===== src/rtl/rotary_step_ctrl.sv =====
// rotary_step_ctrl: one bounded up/down value step per rotary detent, with post-step lockout.
// Build option: define ROTARY_WRAP_EN to wrap at MIN_VAL/MAX_VAL instead of saturating.
module rotary_step_ctrl #(
    parameter int WIDTH   = 8,
    parameter int MIN_VAL = 0,
    parameter int MAX_VAL = 255,
    parameter int HOLDOFF = 16
) (
    input  logic             clk,
    input  logic             rst_n,
    input  logic             r_event,
    input  logic             r_dir,
    input  logic             clr,
    output logic [WIDTH-1:0] value,
    output logic             step_valid,
    output logic             step_dir,
    output logic             at_min,
    output logic             at_max
);
    localparam int             HW      = (HOLDOFF > 0) ? $clog2(HOLDOFF + 1) : 1;
    localparam logic [WIDTH:0] MIN_X   = (WIDTH+1)'(MIN_VAL);
    localparam logic [WIDTH:0] MAX_X   = (WIDTH+1)'(MAX_VAL);
    localparam logic [WIDTH:0] ONE_X   = (WIDTH+1)'(1);
    localparam logic [HW-1:0]  HOLD_LD = HW'(HOLDOFF);
    localparam logic [HW-1:0]  ONE_H   = HW'(1);

    typedef enum logic [1:0] {IDLE, HOLD, WAIT_LOW} state_t;

    state_t           state_q, state_d;
    logic [HW-1:0]    hcnt_q, hcnt_d;
    logic [WIDTH-1:0] value_q, value_d;
    logic             ev_q;
    logic             step_valid_q, step_valid_d;
    logic             step_dir_q, step_dir_d;
    logic             at_min_q, at_min_d;
    logic             at_max_q, at_max_d;
    logic             rise, up_ovf, dn_unf;
    logic [WIDTH:0]   val_x, up_x, dn_x;
    logic [WIDTH-1:0] step_v;

    // Extra top bit lets over/underflow be seen before the bound compare.
    assign rise   = r_event & ~ev_q;
    assign val_x  = {1'b0, value_q};
    assign up_x   = val_x + ONE_X;
    assign dn_x   = val_x - ONE_X;
    assign up_ovf = up_x > MAX_X;
    assign dn_unf = dn_x[WIDTH] | (dn_x < MIN_X);
`ifdef ROTARY_WRAP_EN
    assign step_v = r_dir ? (up_ovf ? MIN_X[WIDTH-1:0] : up_x[WIDTH-1:0])
                          : (dn_unf ? MAX_X[WIDTH-1:0] : dn_x[WIDTH-1:0]);
`else
    assign step_v = r_dir ? (up_ovf ? MAX_X[WIDTH-1:0] : up_x[WIDTH-1:0])
                          : (dn_unf ? MIN_X[WIDTH-1:0] : dn_x[WIDTH-1:0]);
`endif

    // Next state: accept a detent in IDLE, then lock out and wait for the event level to drop.
    always_comb begin
        state_d      = state_q;
        hcnt_d       = hcnt_q;
        value_d      = value_q;
        step_valid_d = 1'b0;
        step_dir_d   = step_dir_q;
        case (state_q)
            IDLE: if (rise) begin
                value_d      = step_v;
                step_valid_d = 1'b1;
                step_dir_d   = r_dir;
                hcnt_d       = HOLD_LD;
                state_d      = (HOLDOFF == 0) ? WAIT_LOW : HOLD;
            end
            HOLD: begin
                hcnt_d = hcnt_q - ONE_H;
                if (hcnt_q == ONE_H) state_d = WAIT_LOW;
            end
            WAIT_LOW: if (!r_event) state_d = IDLE;
            default: state_d = IDLE;
        endcase
        // Clear wins over a coincident step but the detent is still consumed by the FSM.
        if (clr) begin
            value_d      = MIN_X[WIDTH-1:0];
            step_valid_d = 1'b0;
            step_dir_d   = step_dir_q;
        end
        at_min_d = value_d == MIN_X[WIDTH-1:0];
        at_max_d = value_d == MAX_X[WIDTH-1:0];
    end

    // State registers; ev_q resets high so a level already high at release is not a rise.
    always_ff @(posedge clk) begin
        if (!rst_n) begin
            state_q      <= IDLE;
            hcnt_q       <= '0;
            value_q      <= MIN_X[WIDTH-1:0];
            ev_q         <= 1'b1;
            step_valid_q <= 1'b0;
            step_dir_q   <= 1'b0;
            at_min_q     <= 1'b1;
            at_max_q     <= 1'b0;
        end else begin
            state_q      <= state_d;
            hcnt_q       <= hcnt_d;
            value_q      <= value_d;
            ev_q         <= r_event;
            step_valid_q <= step_valid_d;
            step_dir_q   <= step_dir_d;
            at_min_q     <= at_min_d;
            at_max_q     <= at_max_d;
        end
    end

    assign value      = value_q;
    assign step_valid = step_valid_q;
    assign step_dir   = step_dir_q;
    assign at_min     = at_min_q;
    assign at_max     = at_max_q;
endmodule


===== config.mk =====
export PLATFORM = ihp-sg13g2
export DESIGN_NAME = rotary_step_ctrl
export DESIGN_NICKNAME = d
export VERILOG_FILES = /design/src/rtl/rotary_step_ctrl.sv
export SDC_FILE = /design/constraint.sdc
export NUM_CORES = 1
export LEC_CHECK = 0
export BUFFER_PORTS_ARGS = -buffer_cell sg13g2_buf_2
export CORE_ASPECT_RATIO = 0.9
export CORE_MARGIN = 22
export CORE_UTILIZATION = 41
export DETAILED_ROUTE_END_ITERATION = 12
export SKIP_LAST_GASP = 1
export SYNTH_ARGS = -nofsm -noshare
export SYNTH_HDL_FRONTEND = slang
export SYNTH_SLANG_ARGS = --single-unit

===== constraint.sdc =====
create_clock -name clk -period 3.8 [get_ports clk]
set_clock_uncertainty 0.15 [all_clocks]
set_input_delay 0 -clock clk [delete_from_list [all_inputs] [get_ports clk]]
set_output_delay 0 -clock clk [all_outputs]
set_load 0.01 [all_outputs]

== Word-level counts from Yosys, hierarchy flattened ==
Index checks and enable logic that the tools add are counted.

* Flip-flop bits (word level): 20
* Latch bits: 0
* RAM bits: 0
* ROM bits: 0
* Bits of input ports: 5
* Output and inout bits: 12
* Word-level logic and storage cells: 44
* Memories: 0

* Add/subtract/negate cells: 3
* Multiply operators: 0
* Divide/modulo/power cells: 0
* Magnitude comparators: 1
* Equal/unequal tests: 7
* Shifts and indexed selects: 0
* Muxes and demuxes: 13
* Bitwise logic cells: 5
* Reduce and logical (&&, ||, !) cells: 7

{| class="wikitable"
|+ Operators with widths
! operator !! count
|-
| $mux W8 || 6
|-
| $pmux W5 S2 || 1
|-
| $add A8 B1 Y9 const B || 1
|-
| $gt A9 B8 Y1 const B || 1
|-
| $sub A8 B1 Y9 const B || 1
|-
| $eq A8 B8 Y1 const B || 1
|-
| $logic_not A8 Y1 || 1
|-
| $mux W2 || 3
|-
| $ne A2 B2 Y1 const B || 3
|-
| $pmux W2 S3 || 1
|-
| $reduce_and A3 Y1 || 2
|-
| $eq A5 B1 Y1 const B || 1
|-
| $mux W5 || 1
|-
| $sub A5 B1 Y5 const B || 1
|-
| $not A1 Y1 || 4
|-
| $reduce_or A3 Y1 || 1
|-
| $eq A2 B1 Y1 const B || 1
|-
| $eq A2 B2 Y1 const B || 1
|-
| $logic_not A2 Y1 || 1
|-
| $reduce_and A2 Y1 || 1
|-
| $reduce_bool A2 Y1 || 1
|-
| $and A1 B1 Y1 || 1
|-
| $mux W1 || 1
|}

== Depth between registers and ports, before layout ==
Gate-level depths: netlist of the first run.

* Depth after elaboration: 8
* Gate-level depth with buffers: 7
* Gate-level depth less buffers: 6

== Worst setup path before layout of the first run ==
Ideal clock, no wire load.

* Path kind: register -> register
* Start point: register value_q[0] (netlist: value[0])
* End point: register at_min_q (netlist: at_min)
* Library setup time: 130 ps
* Arrival time: 1,144 ps
* Required time: 3,520 ps
* Path slack: 2,376 ps
* Stages on the path, launching flop included: 8
* Buffers on the path: 1
* Period minus slack after synthesis: 1,424 ps
* Path through: dfrbpq_1 -> buf_8 -> nand4_1 -> nor3_2 -> mux2_1 -> a22oi_1 -> nand4_1 -> a22oi_1

* Longest elaborated chain between the ends: 8
* Elaborated cells between the ends (all ways): 10
* Classes of those cells: add/sub (2); order compare (1); mux (6); reduce/logical (1)

{| class="wikitable"
|+ RTL lines
! item !! line !! source
|-
| start: declaration || 31 || <nowiki>logic [WIDTH-1:0] value_q, value_d;</nowiki>
|-
| start signal: assignment || 93 || <nowiki>value_q <= MIN_X[WIDTH-1:0];</nowiki>
|-
| start signal: assignment || 102 || <nowiki>value_q <= value_d;</nowiki>
|-
| $add A8 B1 Y9 || 44 || <nowiki>assign up_x = val_x + ONE_X;</nowiki>
|-
| $gt A9 B8 Y1 || 46 || <nowiki>assign up_ovf = up_x > MAX_X;</nowiki>
|-
| $mux W8 (2 in a row) || 52 || <nowiki>assign step_v = r_dir ? (up_ovf ? MAX_X[WIDTH-1:0] : up_x[WIDTH-1:0])</nowiki>
|-
| $mux W8 || 64 || <nowiki>IDLE: if (rise) begin</nowiki>
|-
| $mux W8 (*) || 63 || <nowiki>case (state_q)</nowiki>
|-
| $mux W8 (*) || 79 || <nowiki>if (clr) begin</nowiki>
|-
| $logic_not A8 Y1 (*) || 84 || <nowiki>at_min_d = value_d == MIN_X[WIDTH-1:0];</nowiki>
|-
| end signal: assignment || 106 || <nowiki>at_min_q <= at_min_d;</nowiki>
|-
| end: declaration || 35 || <nowiki>logic at_min_q, at_min_d;</nowiki>
|}

Mark *: on every way between the ends. The rest lies on a longest branch, timed or not.
A chain may end at the register's enable or synchronous reset.

== Worst setup path in the final report of the first run ==
* Start point: register value_q[1] (netlist: value[1])
* End point: register at_max_q (netlist: at_max)

* Longest elaborated chain between the ends: 8
* Elaborated cells between the ends (all ways): 10
* Classes of those cells: add/sub (2); order compare (1); eq/ne (1); mux (6)

{| class="wikitable"
|+ RTL lines
! item !! line !! source
|-
| $add A8 B1 Y9 || 44 ||
|-
| $gt A9 B8 Y1 || 46 ||
|-
| $mux W8 (2 in a row) || 52 ||
|-
| $mux W8 || 64 ||
|-
| $mux W8 (*) || 63 ||
|-
| $mux W8 (*) || 79 ||
|-
| $eq A8 B8 Y1 (*) || 85 || <nowiki>at_max_d = value_d == MAX_X[WIDTH-1:0];</nowiki>
|-
| end signal: assignment || 107 || <nowiki>at_max_q <= at_max_d;</nowiki>
|-
| end: declaration || 36 || <nowiki>logic at_max_q, at_max_d;</nowiki>
|}

Marks and branches as above.

==> results of run 1 <==
[registers in the layout, summed over array words and instances, names as in the netlist]
signal / flops
step_valid: 1
hcnt_q: 5
value: 8
at_max: 1
ev_q: 1
at_min: 1
state_q: 2
step_dir: 1
[metrics by stage]
step / power [mW] / std cells / util [%]
floorplan: 0.326 / 192 / -
global placement: 0.336 / 212 / 46.9
detailed placement: 0.336 / 212 / 46.9
CTS: 0.435 / 221 / 49.2
global route: 0.449 / 221 / 49.2
finish: 0.433 / 221 / 49.2
[layout by cell type (no fill, tap or decap)]
cell,count
dfrbpq_1,20
tiehi,20
buf_2,16
nor2_1,14
o21ai_1,13
nand2b_1,11
buf_1,11
a21oi_1,10
inv_1,9
a22oi_1,9
nand3_1,9
nand2_1,8
nand4_1,8
nor2b_1,7
nor4_1,7
and2_1,6
buf_4,5
mux2_1,4
nor3_1,4
dlygate4sd3_1,4
nor2_2,3
or2_1,3
and4_1,3
a221oi_1,3
xnor2_1,2
nor3_2,2
or3_1,2
xor2_1,1
nor2b_2,1
nand2_2,1
or4_1,1
a21o_1,1
or2_2,1
and3_1,1
nor4_2,1
[per-layer routing]
layer / global-route usage [%] / vias to the layer above / share of wire, %
Metal5: 0 / - / 0.057
Metal4: 0.188 / 2 / 5.8
Metal3: 7.16 / 68 / 43
Metal2: 13.0 / 668 / 51
Metal1: - / 718 / -
[area by class of cell]
class                      count  area (µm²)
tie                           20         145
multi-input combinational    136        1380
inverter                       9        49.0
timing repair buffer          31         290
clock buffer                   5        72.6
sequential                    20         980
fill                         359        3010
[logic make-up after synthesis]
family,synth area share [%]
AND/OR/NAND/NOR,35.7
other,0.286
flip-flops,38.7
AO/OA/AOI/OAI,14.3
multiplexers,2.86
XOR/XNOR,1.72
buffers and inverters,6.51
[tightest hold or removal path: cells and delay by family]
kind | cells | cell delay, ns
buffers and inverters | 2 | 0.13
AND/OR/NAND/NOR | 3 | 0.23
[what timing repair did]
action,CTS,global route
hold endpoints to repair,10,0
hold buffers,4,0
endpoints found under the setup margin,0,0
[power breakdown]
part	internal [mW]	total [mW]	switching [mW]
logic	0.0175	0.0420	0.0245
clock network	0.0484	0.0968	0.0483
registers	0.290	0.294	0.00400
[path summary, 6_finish.rpt]
kind	depth (start not counted)	endpoint	slack [ns]	startpoint
hold / removal	5	step_dir	0.05	r_dir
setup / recovery	7	at_max	2.06	value[1]
hold reg to reg	2	hcnt_q[3]	0.20	hcnt_q[3]
setup reg to reg	7	at_max	2.06	value[1]
==> results.rst, run 1 <==
.. list-table::
   :header-rows: 1

   * - Metric
     - Value
   * - Outcome
     - finished clean
   * - Leak Pwr
     - 199 nW
   * - Share of the synthesized area in the top cell type
     - 38.7%
   * - RSZ-0062 raised after global routing
     - false
   * - Mean Syn Cell Area
     - 14.7 µm²
   * - Pins over their fanout limit
     - 0
   * - Final nets
     - 228
   * - Later-pin clock latency in the skew report
     - 0.19 ns
   * - Via-to-Cell Ratio
     - 6.59
   * - Die Outline Area
     - 0.0150 mm²
   * - Final Cell Area
     - 0.00292 mm²
   * - Number of design-rule violations left by the first detailed-router iteration
     - 131
   * - Die boundary height
     - 119 µm
   * - Worst max-slew margin expressed relative to the limit
     - 86.3%
   * - Sequential element share of the synthesized area
     - 38.7%
   * - Synth warn
     - 1
   * - CORE AREA
     - 0.00593 mm²
   * - Detail Placement HPWL
     - 4.03 mm
   * - Flip-flop and latch count after synthesis
     - 20
   * - Fraction of the cycle the final worst path needs
     - 45.8%
   * - CP required
     - 3.70 ns
   * - Metal3 layer wire length in the routed design
     - 2.26 mm
   * - Most repeated cell in the gate-level netlist after synthesis
     - dfrbpq_1
   * - Via total after detailed routing
     - 1,456
   * - Post-CTS Resized
     - 0
   * - TritonCTS Buffers
     - 5
   * - Metal4 wire length
     - 307 µm
   * - Maximum number of pins on one net before global-route repair
     - 9
   * - Number of tap instances
     - 0
   * - Cell variety after synth
     - 35
   * - Die X-Extent
     - 127 µm
   * - Post-route DRC violation count
     - 0
   * - Delay-heaviest family, CP
     - simple AND/OR/NAND/NOR gates
   * - Routed length per instance
     - 23.8 µm
   * - Number of global-route vias before repair
     - 1,372
   * - Critical path data arrival time
     - 1.64 ns
   * - Max Freq
     - 574 MHz
   * - Gr usage total
     - 4.90%
   * - Synth top cells by count
     - dfrbpq_1 (20), nor2_1 (14), o21ai_1 (13)
   * - Top_reg_cell synth
     - dfrbpq_1
   * - Total inserted antenna cells
     - 0
   * - Post-DRT Antenna Nets
     - 0
   * - Crit path cell chain
     - buf_1, nand4_1, nor2_2, o21ai_1, a221oi_1, nand4_1, nor4_2
   * - Final setup margin
     - 2.06 ns
   * - TritonCTS clock tree
     - built
   * - Largest fanout on the critical path
     - 8
   * - Worst setup timing slack at the placement stage
     - 2.08 ns
   * - Total overflow reported by the global router
     - 0
   * - Slowest Stage Delay on Critical Path
     - 0.27 ns
   * - Clock root buffer
     - buf_4
   * - Slowest cell on crit path
     - nand4_1
   * - Synthesis-to-layout area growth
     - 15.2%
   * - First-pass iteration count of the detailed router
     - 4
   * - Worst-case clock buffer depth
     - 2
   * - Hold/Removal Path Class
     - input pin to flop
   * - Time the worst path needs with I/O delays and setup
     - 1.74 ns
   * - Routability cong.
     - 0.501
   * - Number of antenna violations at the first check in global routing
     - 0
   * - CP Capture Type
     - flop
   * - Largest voltage drop on the vdd net
     - 0.000899 V
   * - Final Setup Violations
     - 0
   * - Routed length on Metal2
     - 2.70 mm
   * - Worst-case hold slack
     - 0.0463 ns
   * - Area after detailed placement
     - 0.00278 mm²
   * - Max-slew violations
     - 0
   * - First-pass GRT wire length
     - 8.35 mm
   * - Combined area of all synthesized cells
     - 0.00253 mm²
   * - Count of buffering cells on the critical path with inverters included
     - 1
   * - Area contributors post-synth
     - dfrbpq_1 (39%), o21ai_1 (4.7%), nor2_1 (4.0%), nand2b_1 (3.9%), a22oi_1 (3.9%)
   * - Critical path's most frequent cell
     - nand4_1
   * - Setup TNS after final layout
     - 0 ns
   * - Critical path type
     - flop to flop
   * - Number of cell rows
     - 19
   * - Count of input and output buffers
     - 16
   * - Max-cap violations
     - 0
   * - Actual transition at the worst max-transition pin
     - 0.343 ns
   * - Share of cells above drive strength 1
     - 13.6%
   * - Number of primary I/O pins
     - 17
   * - Post-synthesis cell type with the largest combined area
     - dfrbpq_1
   * - CP Launch Type
     - flop
   * - Wire length after detailed routing
     - 5.26 mm
   * - Number of failing hold endpoints at the final stage
     - 0
   * - Clock slew at the register clock pins of the worst setup and hold paths
     - 0.04 ns
   * - Postcts setup bufs
     - 0
   * - H-tree levels
     - 2
   * - Number of clock sinks
     - 20
   * - Initial cell density of the core
     - 42.7%
   * - Power per cell area
     - 148 mW/mm²
   * - Count of mapped cells out of synthesis
     - 173
Note: power is estimated with default switching activity, not from simulation.
==> run 2: changes to the inputs <==
- ABC_AREA: default -> 1
- clock period: 3.8 -> 1.58 ns (I/O delays scaled with it)
==> run 2 against run 1 <==
Net effect: cell count grew 11%; critical path depth increased by 3; combinational power grew to 2.8 times the previous value; critical endpoint unchanged; largest cell class unchanged.
==> results.rst, run 2 <==
.. list-table::
   :header-rows: 1

   * - Metric
     - Value
   * - Routability cong.
     - 0.483 (was 0.501)
   * - Maximum number of pins on one net before global-route repair
     - 9 (unchanged)
   * - Detail Placement HPWL
     - 3.63 mm (was 4.03 mm)
   * - Final Cell Area
     - 0.00298 mm² (was 0.00292 mm²)
   * - Total inserted antenna cells
     - 0 (unchanged)
   * - Max Freq
     - 657 MHz (was 574 MHz)
   * - Setup TNS after final layout
     - 0 ns (unchanged)
   * - First-pass iteration count of the detailed router
     - 4 (unchanged)
   * - Area after detailed placement
     - 0.00269 mm² (was 0.00278 mm²)
   * - Clock slew at the register clock pins of the worst setup and hold paths
     - 0.04 ns (about the same)
   * - Gr usage total
     - 4.29% (was 4.90%)
   * - Number of failing hold endpoints at the final stage
     - 0 (unchanged)
   * - Crit path cell chain
     - buf_1, nand3_1, nor3_2, nand4_1, nand2_2, nor2b_1, nor2_1, nand2_2, or2_1, nor3_1 (was buf_1, nand4_1, nor2_2, o21ai_1, a221oi_1, nand4_1, nor4_2)
   * - Via-to-Cell Ratio
     - 5.31 (was 6.59)
   * - First-pass GRT wire length
     - 7.08 mm (was 8.35 mm)
   * - Pins over their fanout limit
     - 0 (unchanged)
   * - Post-DRT Antenna Nets
     - 0 (unchanged)
   * - Leak Pwr
     - 163 nW (was 199 nW)
   * - Sequential element share of the synthesized area
     - 41.6% (was 38.7%)
   * - Fraction of the cycle the final worst path needs
     - 96.3% (was 45.8%)
   * - Number of global-route vias before repair
     - 1,199 (was 1,372)
   * - CP Launch Type
     - flop (unchanged)
   * - Die boundary height
     - 116 µm (was 119 µm)
   * - Number of antenna violations at the first check in global routing
     - 0 (unchanged)
   * - CP Capture Type
     - flop (unchanged)
   * - Initial cell density of the core
     - 43.4% (was 42.7%)
   * - Number of primary I/O pins
     - 17 (unchanged)
   * - Post-synthesis cell type with the largest combined area
     - dfrbpq_1 (unchanged)
   * - Flip-flop count of the largest register, all copies and words added
     - 8 (unchanged)
   * - TritonCTS clock tree
     - built (unchanged)
   * - Time the worst path needs with I/O delays and setup
     - 1.52 ns (was 1.74 ns)
   * - Largest fanout on the critical path
     - 4 (was 8)
   * - Later-pin clock latency in the skew report
     - 0.18 ns (was 0.19 ns)
   * - Outcome
     - finished clean (unchanged)
   * - Combined area of all synthesized cells
     - 0.00236 mm² (was 0.00253 mm²)
   * - Die X-Extent
     - 124 µm (was 127 µm)
   * - Clock root buffer
     - buf_4 (unchanged)
   * - Count of input and output buffers
     - 16 (unchanged)
   * - Max-slew violations
     - 0 (unchanged)
   * - Number of clock sinks
     - 20 (unchanged)
   * - Number of design-rule violations left by the first detailed-router iteration
     - 79 (was 131)
   * - Via total after detailed routing
     - 1,300 (was 1,456)
   * - Synth top cells by count
     - nand2_1 (32), nor2_1 (21), dfrbpq_1 (20) (was dfrbpq_1 (20), nor2_1 (14), o21ai_1 (13))
   * - CORE AREA
     - 0.00542 mm² (was 0.00593 mm²)
   * - Critical path data arrival time
     - 1.43 ns (was 1.64 ns)
   * - Share of the synthesized area in the top cell type
     - 41.6% (was 38.7%)
   * - Most used cells in the layout excluding fill and tap cells
     - nand2_1 (27), buf_1 (22), nor2_1 (21), tiehi (20), buf_2 (18) (was dfrbpq_1 (20), tiehi (20), buf_2 (16), nor2_1 (14), o21ai_1 (13))
   * - Total power after layout
     - 1.06 mW (was 0.433 mW)
   * - Count of placed standard cells in the final layout, fillers left out
     - 245 (was 221)
   * - Mean Syn Cell Area
     - 13.2 µm² (was 14.7 µm²)
   * - Top_reg_cell synth
     - dfrbpq_1 (unchanged)
   * - Most common cell after layout, fill and taps aside
     - nand2_1
   * - Slowest cell on crit path
     - dfrbpq_2 (was nand4_1)
   * - Worst r2r path cells
     - 10 (was 7)
   * - Area contributors post-synth
     - dfrbpq_1 (42%), nand2_1 (9.9%), nor2_1 (6.5%), nand3_1 (6.2%), a21oi_1 (5.4%) (was dfrbpq_1 (39%), o21ai_1 (4.7%), nor2_1 (4.0%), nand2b_1 (3.9%), a22oi_1 (3.9%))
   * - Critical path's most frequent cell
     - nand2_2 (was nand4_1)
   * - Cell variety after synth
     - 24 (was 35)
   * - Worst max-slew margin expressed relative to the limit
     - 90.5% (was 86.3%)
   * - Number of inserted filler cells in the final layout
     - 329 (was 359)
   * - Number of stages on the worst hold path
     - 1 (was 5)
   * - Number of tap instances
     - 0 (unchanged)
   * - Die Outline Area
     - 0.0144 mm² (was 0.0150 mm²)
   * - Largest voltage drop on the vdd net
     - 0.00642 V (was 0.000899 V)
   * - Critical path type
     - flop to flop (unchanged)
   * - Placed Cells incl. Taps
     - 222 (was 212)
   * - Flip-flop and latch count after synthesis
     - 20 (unchanged)
   * - Worst-case clock buffer depth
     - 2 (unchanged)
   * - Power per cell area
     - 356 mW/mm² (was 148 mW/mm²)
   * - H-tree levels
     - 2 (unchanged)
   * - Slowest Stage Delay on Critical Path
     - 0.21 ns (was 0.27 ns)
   * - Post-route DRC violation count
     - 0 (unchanged)
   * - Synth warn
     - 1 (unchanged)
   * - Synthesis-to-layout area growth
     - 26.3% (was 15.2%)
   * - TritonCTS Buffers
     - 5 (unchanged)
   * - Actual transition at the worst max-transition pin
     - 0.239 ns (was 0.343 ns)
   * - CP required
     - 1.49 ns (was 3.70 ns)
   * - Final Setup Violations
     - 0 (unchanged)
   * - Share of cells above drive strength 1
     - 22.4% (was 13.6%)
   * - Final nets
     - 252 (was 228)
   * - Wire length after detailed routing
     - 4.70 mm (was 5.26 mm)
   * - Count of mapped cells out of synthesis
     - 179 (was 173)
   * - Most repeated cell in the gate-level netlist after synthesis
     - nand2_1 (was dfrbpq_1)
   * - Total overflow reported by the global router
     - 0 (unchanged)
   * - Routed length per instance
     - 19.2 µm (was 23.8 µm)
   * - Hold/Removal Path Class
     - flop to flop (was input pin to flop)
   * - Number of cell rows
     - 18 (was 19)
   * - Max-cap violations
     - 0 (unchanged)
## run 2: changes by cell type in the layout (fill, tap and decap cells not counted), moves of 5 or more
cell	delta
a22oi_1	-9
and2_1	-6
buf_1	+11
inv_1	+6
nand2_1	+19
nand2_2	+13
nand2b_1	-6
nand3_1	+7
nand4_1	-5
nor2_1	+7
nor4_1	-6
## run 2: layout make-up
type	instances	area, µm²	share of cell area, %
Clock buffer	5	72.6	2.44
Multi-Input combinational cell	137	1260	42.3
Tie cell	20	145	4.88
Inverter	19	125	4.21
Timing Repair Buffer	44	388	13.0
Sequential cell	20	987	33.2
## run 2: power breakdown
group / switching, mW / internal [mW] / total [mW]
Sequential: 0.00869 / 0.702 / 0.710
Combinational: 0.0716 / 0.0476 / 0.119
Clock: 0.112 / 0.116 / 0.229
## run 2: cells by family (layout without fill, tap and decap cells)
kind of cell	after synthesis	in the layout	synth area share, %
AND/OR/NAND/NOR	109	109	40.3
AO/OA/AOI/OAI	24	24	9.24
buffers and inverters	21	68	6.09
flip-flops	20	20	41.6
XOR/XNOR	4	4	2.47
other	1	20	0.308
## run 2: routing by layer
layer | wire (µm) | track usage (%)
Metal4 | 97 | 0
Metal5 | 0 | 0
Metal2 | 2930 | 12.4
Metal3 | 1670 | 5.63
## run 2: repair_timing
action	4_1_cts	5_1_grt
resized for setup	0	13
endpoints found under the hold margin	14	0
setup buffers	0	14
hold buffers	4	0
setup endpoints to repair	0	2
## run 2: path summary, 6_finish.rpt
path	startpoint	endpoint	slack (ns)
setup / recovery	value[1]	at_max	0.06
hold / removal	state_q[0]	state_q[0]	0.15
setup reg to reg	value[1]	at_max	0.06
hold reg to reg	state_q[0]	state_q[0]	0.15
## run 2: worst max-delay path: cells and delay by family, from the launching register on
family                 cells  cell delay, ns
buffers and inverters      1            0.08
DFF                        1            0.21
and+or+nand+nor            9            0.93
## run 2: per-stage QoR
step	utilization (%)	worst slack, ns	hold slack (ns)
floorplan	-	0.155	-0.0913
global placement	49.6	0.0953	0.0231
detailed placement	49.6	0.0444	0.0186
CTS	52.2	0.0307	0.153
global route	54.9	-0.0420	0.161
finish	54.9	0.0587	0.155
==> run 3: changes to the inputs <==
- BUFFER_PORTS_ARGS: -buffer_cell sg13g2_buf_2 -> default
- CTS_CLUSTER_SIZE: default -> 8
- DONT_BUFFER_PORTS: default -> 1
==> run 3 against run 2 <==
Net effect: sequential cell count unchanged; global-route usage about the same; total power decreased by 1.5%; via count decreased by 0.23%; register-to-register slack about the same; critical endpoint unchanged; clock power decreased by 3%; largest power group unchanged.
==> results.rst, run 3 (synthesis gave the netlist of run 2 again) <==
.. list-table::
   :header-rows: 1

   * - Metric
     - Value
   * - Outcome
     - finished clean (unchanged)
   * - Worst-case clock buffer depth
     - 2 (unchanged)
   * - Number of tap instances
     - 0 (unchanged)
   * - Launch point of the worst path
     - value[1] (unchanged)
   * - Metal3 layer wire length in the routed design
     - 1.68 mm (was 1.67 mm)
   * - Crit path cell chain
     - nand2_2, nor3_2, nand3_1, buf_1, nor3_2, nor3_1, nand2_1, nand2_2, nor2_1, nand2_1, nor3_2 (was buf_1, nand3_1, nor3_2, nand4_1, nand2_2, nor2b_1, nor2_1, nand2_2, or2_1, nor3_1)
   * - Hold/Removal Path Class
     - input pin to flop (was flop to flop)
   * - Pins over their fanout limit
     - 0 (unchanged)
   * - Flip-flop count of the largest register, all copies and words added
     - 8 (unchanged)
   * - Number of primary I/O pins
     - 17 (unchanged)
   * - Time the worst path needs with I/O delays and setup
     - 1.51 ns (was 1.52 ns)
   * - CP Capture Type
     - flop (unchanged)
   * - Critical path's most frequent cell
     - nor3_2 (was nand2_2)
   * - Routed length per instance
     - 20.0 µm (was 19.2 µm)
   * - Number of inserted filler cells in the final layout
     - 346 (was 329)
   * - Number of design-rule violations left by the first detailed-router iteration
     - 84 (was 79)
   * - TritonCTS Buffers
     - 5 (unchanged)
   * - Die boundary height
     - 116 µm (unchanged)
   * - CP Launch Type
     - flop (unchanged)
   * - Via total after detailed routing
     - 1,297 (was 1,300)
   * - First-pass iteration count of the detailed router
     - 4 (unchanged)
   * - Worst r2r path cells
     - 11 (was 10)
   * - TritonCTS clock tree
     - built (unchanged)
   * - Final nets
     - 238 (was 252)
   * - End of the worst register-to-register path
     - at_max (unchanged)
   * - Routability cong.
     - 0.480 (was 0.483)
   * - Metal4 wire length
     - 200 µm (was 97 µm)
   * - Fraction of the cycle the final worst path needs
     - 95.5% (was 96.3%)
   * - Slowest cell on crit path
     - dfrbpq_2 (unchanged)
   * - Final setup margin
     - 0.0717 ns (was 0.0587 ns)
   * - Final Cell Area
     - 0.00285 mm² (was 0.00298 mm²)
   * - Leak Pwr
     - 168 nW (was 163 nW)
   * - Worst setup timing slack at the placement stage
     - 0.0200 ns (was 0.0444 ns)
   * - Gr usage total
     - 4.28% (was 4.29%)
   * - H-tree levels
     - 2 (unchanged)
   * - Wire length after detailed routing
     - 4.62 mm (was 4.70 mm)
   * - Max-cap violations
     - 0 (unchanged)
   * - Count of input and output buffers
     - 0 (was 16)
   * - Clock slew at the register clock pins of the worst setup and hold paths
     - 0.04 ns (about the same)
   * - CP required
     - 1.49 ns (about the same)
   * - Initial cell density of the core
     - 43.4% (unchanged)
   * - Worst setup slack for register-to-register paths
     - 0.07 ns (was 0.06 ns)
   * - Share of cells above drive strength 1
     - 16.0% (was 22.4%)
   * - Area after detailed placement
     - 0.00257 mm² (was 0.00269 mm²)
   * - Number of stages on the worst hold path
     - 6 (was 1)
   * - Most common cell after layout, fill and taps aside
     - nand2_1 (unchanged)
   * - Critical path type
     - flop to flop (unchanged)
   * - Critical path data arrival time
     - 1.41 ns (was 1.43 ns)
   * - Worst-case hold slack
     - 0.0161 ns (was 0.155 ns)
   * - Total overflow reported by the global router
     - 0 (unchanged)
   * - Number of cell rows
     - 18 (unchanged)
   * - Synthesis-to-layout area growth
     - 20.9% (was 26.3%)
   * - Worst max-slew margin expressed relative to the limit
     - 90.9% (was 90.5%)
   * - Number of antenna violations at the first check in global routing
     - 0 (unchanged)
   * - Final Setup Violations
     - 0 (unchanged)
   * - Largest fanout on the critical path
     - 5 (was 4)
   * - Total area of multi-input combinational cells
     - 0.00125 mm² (was 0.00126 mm²)
   * - Largest voltage drop on the vdd net
     - 0.00252 V (was 0.00642 V)
   * - Sequential Area
     - 985 µm² (was 987 µm²)
   * - Slowest Stage Delay on Critical Path
     - 0.22 ns (was 0.21 ns)
   * - Post-DRT Antenna Nets
     - 0 (unchanged)
   * - First-pass GRT wire length
     - 7.06 mm (was 7.08 mm)
   * - Number of failing hold endpoints at the final stage
     - 0 (unchanged)
   * - Die Outline Area
     - 0.0144 mm² (unchanged)
   * - Startpoint of the most critical register-to-register path
     - value[1] (unchanged)
   * - Via-to-Cell Ratio
     - 5.61 (was 5.31)
   * - Max-slew violations
     - 0 (unchanged)
   * - Max Freq
     - 663 MHz (was 657 MHz)
   * - Maximum number of pins on one net before global-route repair
     - 9 (unchanged)
   * - Clock root buffer
     - buf_4 (unchanged)
   * - Routed length on Metal2
     - 2.74 mm (was 2.93 mm)
   * - Detail Placement HPWL
     - 3.61 mm (was 3.63 mm)
   * - Number of clock sinks
     - 20 (unchanged)
   * - Post-route DRC violation count
     - 0 (unchanged)
   * - Count of placed standard cells in the final layout, fillers left out
     - 231 (was 245)
   * - Most used cells in the layout excluding fill and tap cells
     - nand2_1 (31), buf_1 (23), nor2_1 (20), tiehi (20), dfrbpq_1 (17) (was nand2_1 (27), buf_1 (22), nor2_1 (21), tiehi (20), buf_2 (18))
   * - Later-pin clock latency in the skew report
     - 0.19 ns (was 0.18 ns)
   * - Capture point of the critical path
     - at_max (unchanged)
   * - Die X-Extent
     - 124 µm (unchanged)
   * - Actual transition at the worst max-transition pin
     - 0.228 ns (was 0.239 ns)
   * - Power per cell area
     - 366 mW/mm² (was 356 mW/mm²)
   * - CORE AREA
     - 0.00542 mm² (unchanged)
   * - Placed Cells incl. Taps
     - 210 (was 222)
   * - Number of global-route vias before repair
     - 1,157 (was 1,199)
   * - Total inserted antenna cells
     - 0 (unchanged)
-- run 3: critical path: cells and delay by family (launching register included) --
family	cells	cell delay (ns)
and+or+nand+nor	10	0.88
DFF	1	0.22
buffers and inverters	1	0.12
-- run 3: worst min-delay path by stage --
stage / slack (ns) / to / from
global route: 0.04 / value[2] / r_dir
CTS: 0.01 / value[2] / r_dir
floorplan: -0.09 / step_valid / clr
finish: 0.02 / value[2] / r_dir
detailed placement: -0.08 / step_valid / clr
global placement: -0.08 / at_min / rst_n
-- run 3: area by class of cell --
class / instances / area share [%]
Sequential cell: 20 / 34.6
Timing Repair Buffer: 30 / 9.37
Clock buffer: 5 / 2.55
Tie cell: 20 / 5.10
Inverter: 19 / 4.33
Multi-Input combinational cell: 137 / 44.0
-- run 3: layer usage --
layer   track usage, %  up-vias  share of wire [%]
Metal5               0        -                  0
Metal4               0        0                4.3
Metal3            5.38       47                 36
Metal2            12.7      559                 59
Metal1               -      691                  -
-- run 3: timing repair --
item / in CTS / in global routing
hold buffers: 5 / 0
gates resized for setup: 0 / 11
hold endpoints to repair: 20 / 0
setup endpoints to repair: 0 / 3
setup buffers: 0 / 11
-- run 3: where the power goes --
group	total (mW)	internal, mW	switching [mW]
logic	0.107	0.0404	0.0663
clock network	0.223	0.116	0.107
registers	0.712	0.702	0.0104
total	1.04	0.858	0.184
-- run 3: stage by stage --
| step | setup TNS [ns] | total power [mW] | util (%) |
|---|---|---|---|
| floorplan | 0 | 0.790 | - |
| global placement | 0 | 0.809 | 47.5 |
| detailed placement | 0 | 0.811 | 47.5 |
| CTS | 0 | 1.04 | 50.3 |
| global route | -0.0800 | 1.08 | 52.5 |
| finish | 0 | 1.04 | 52.5 |
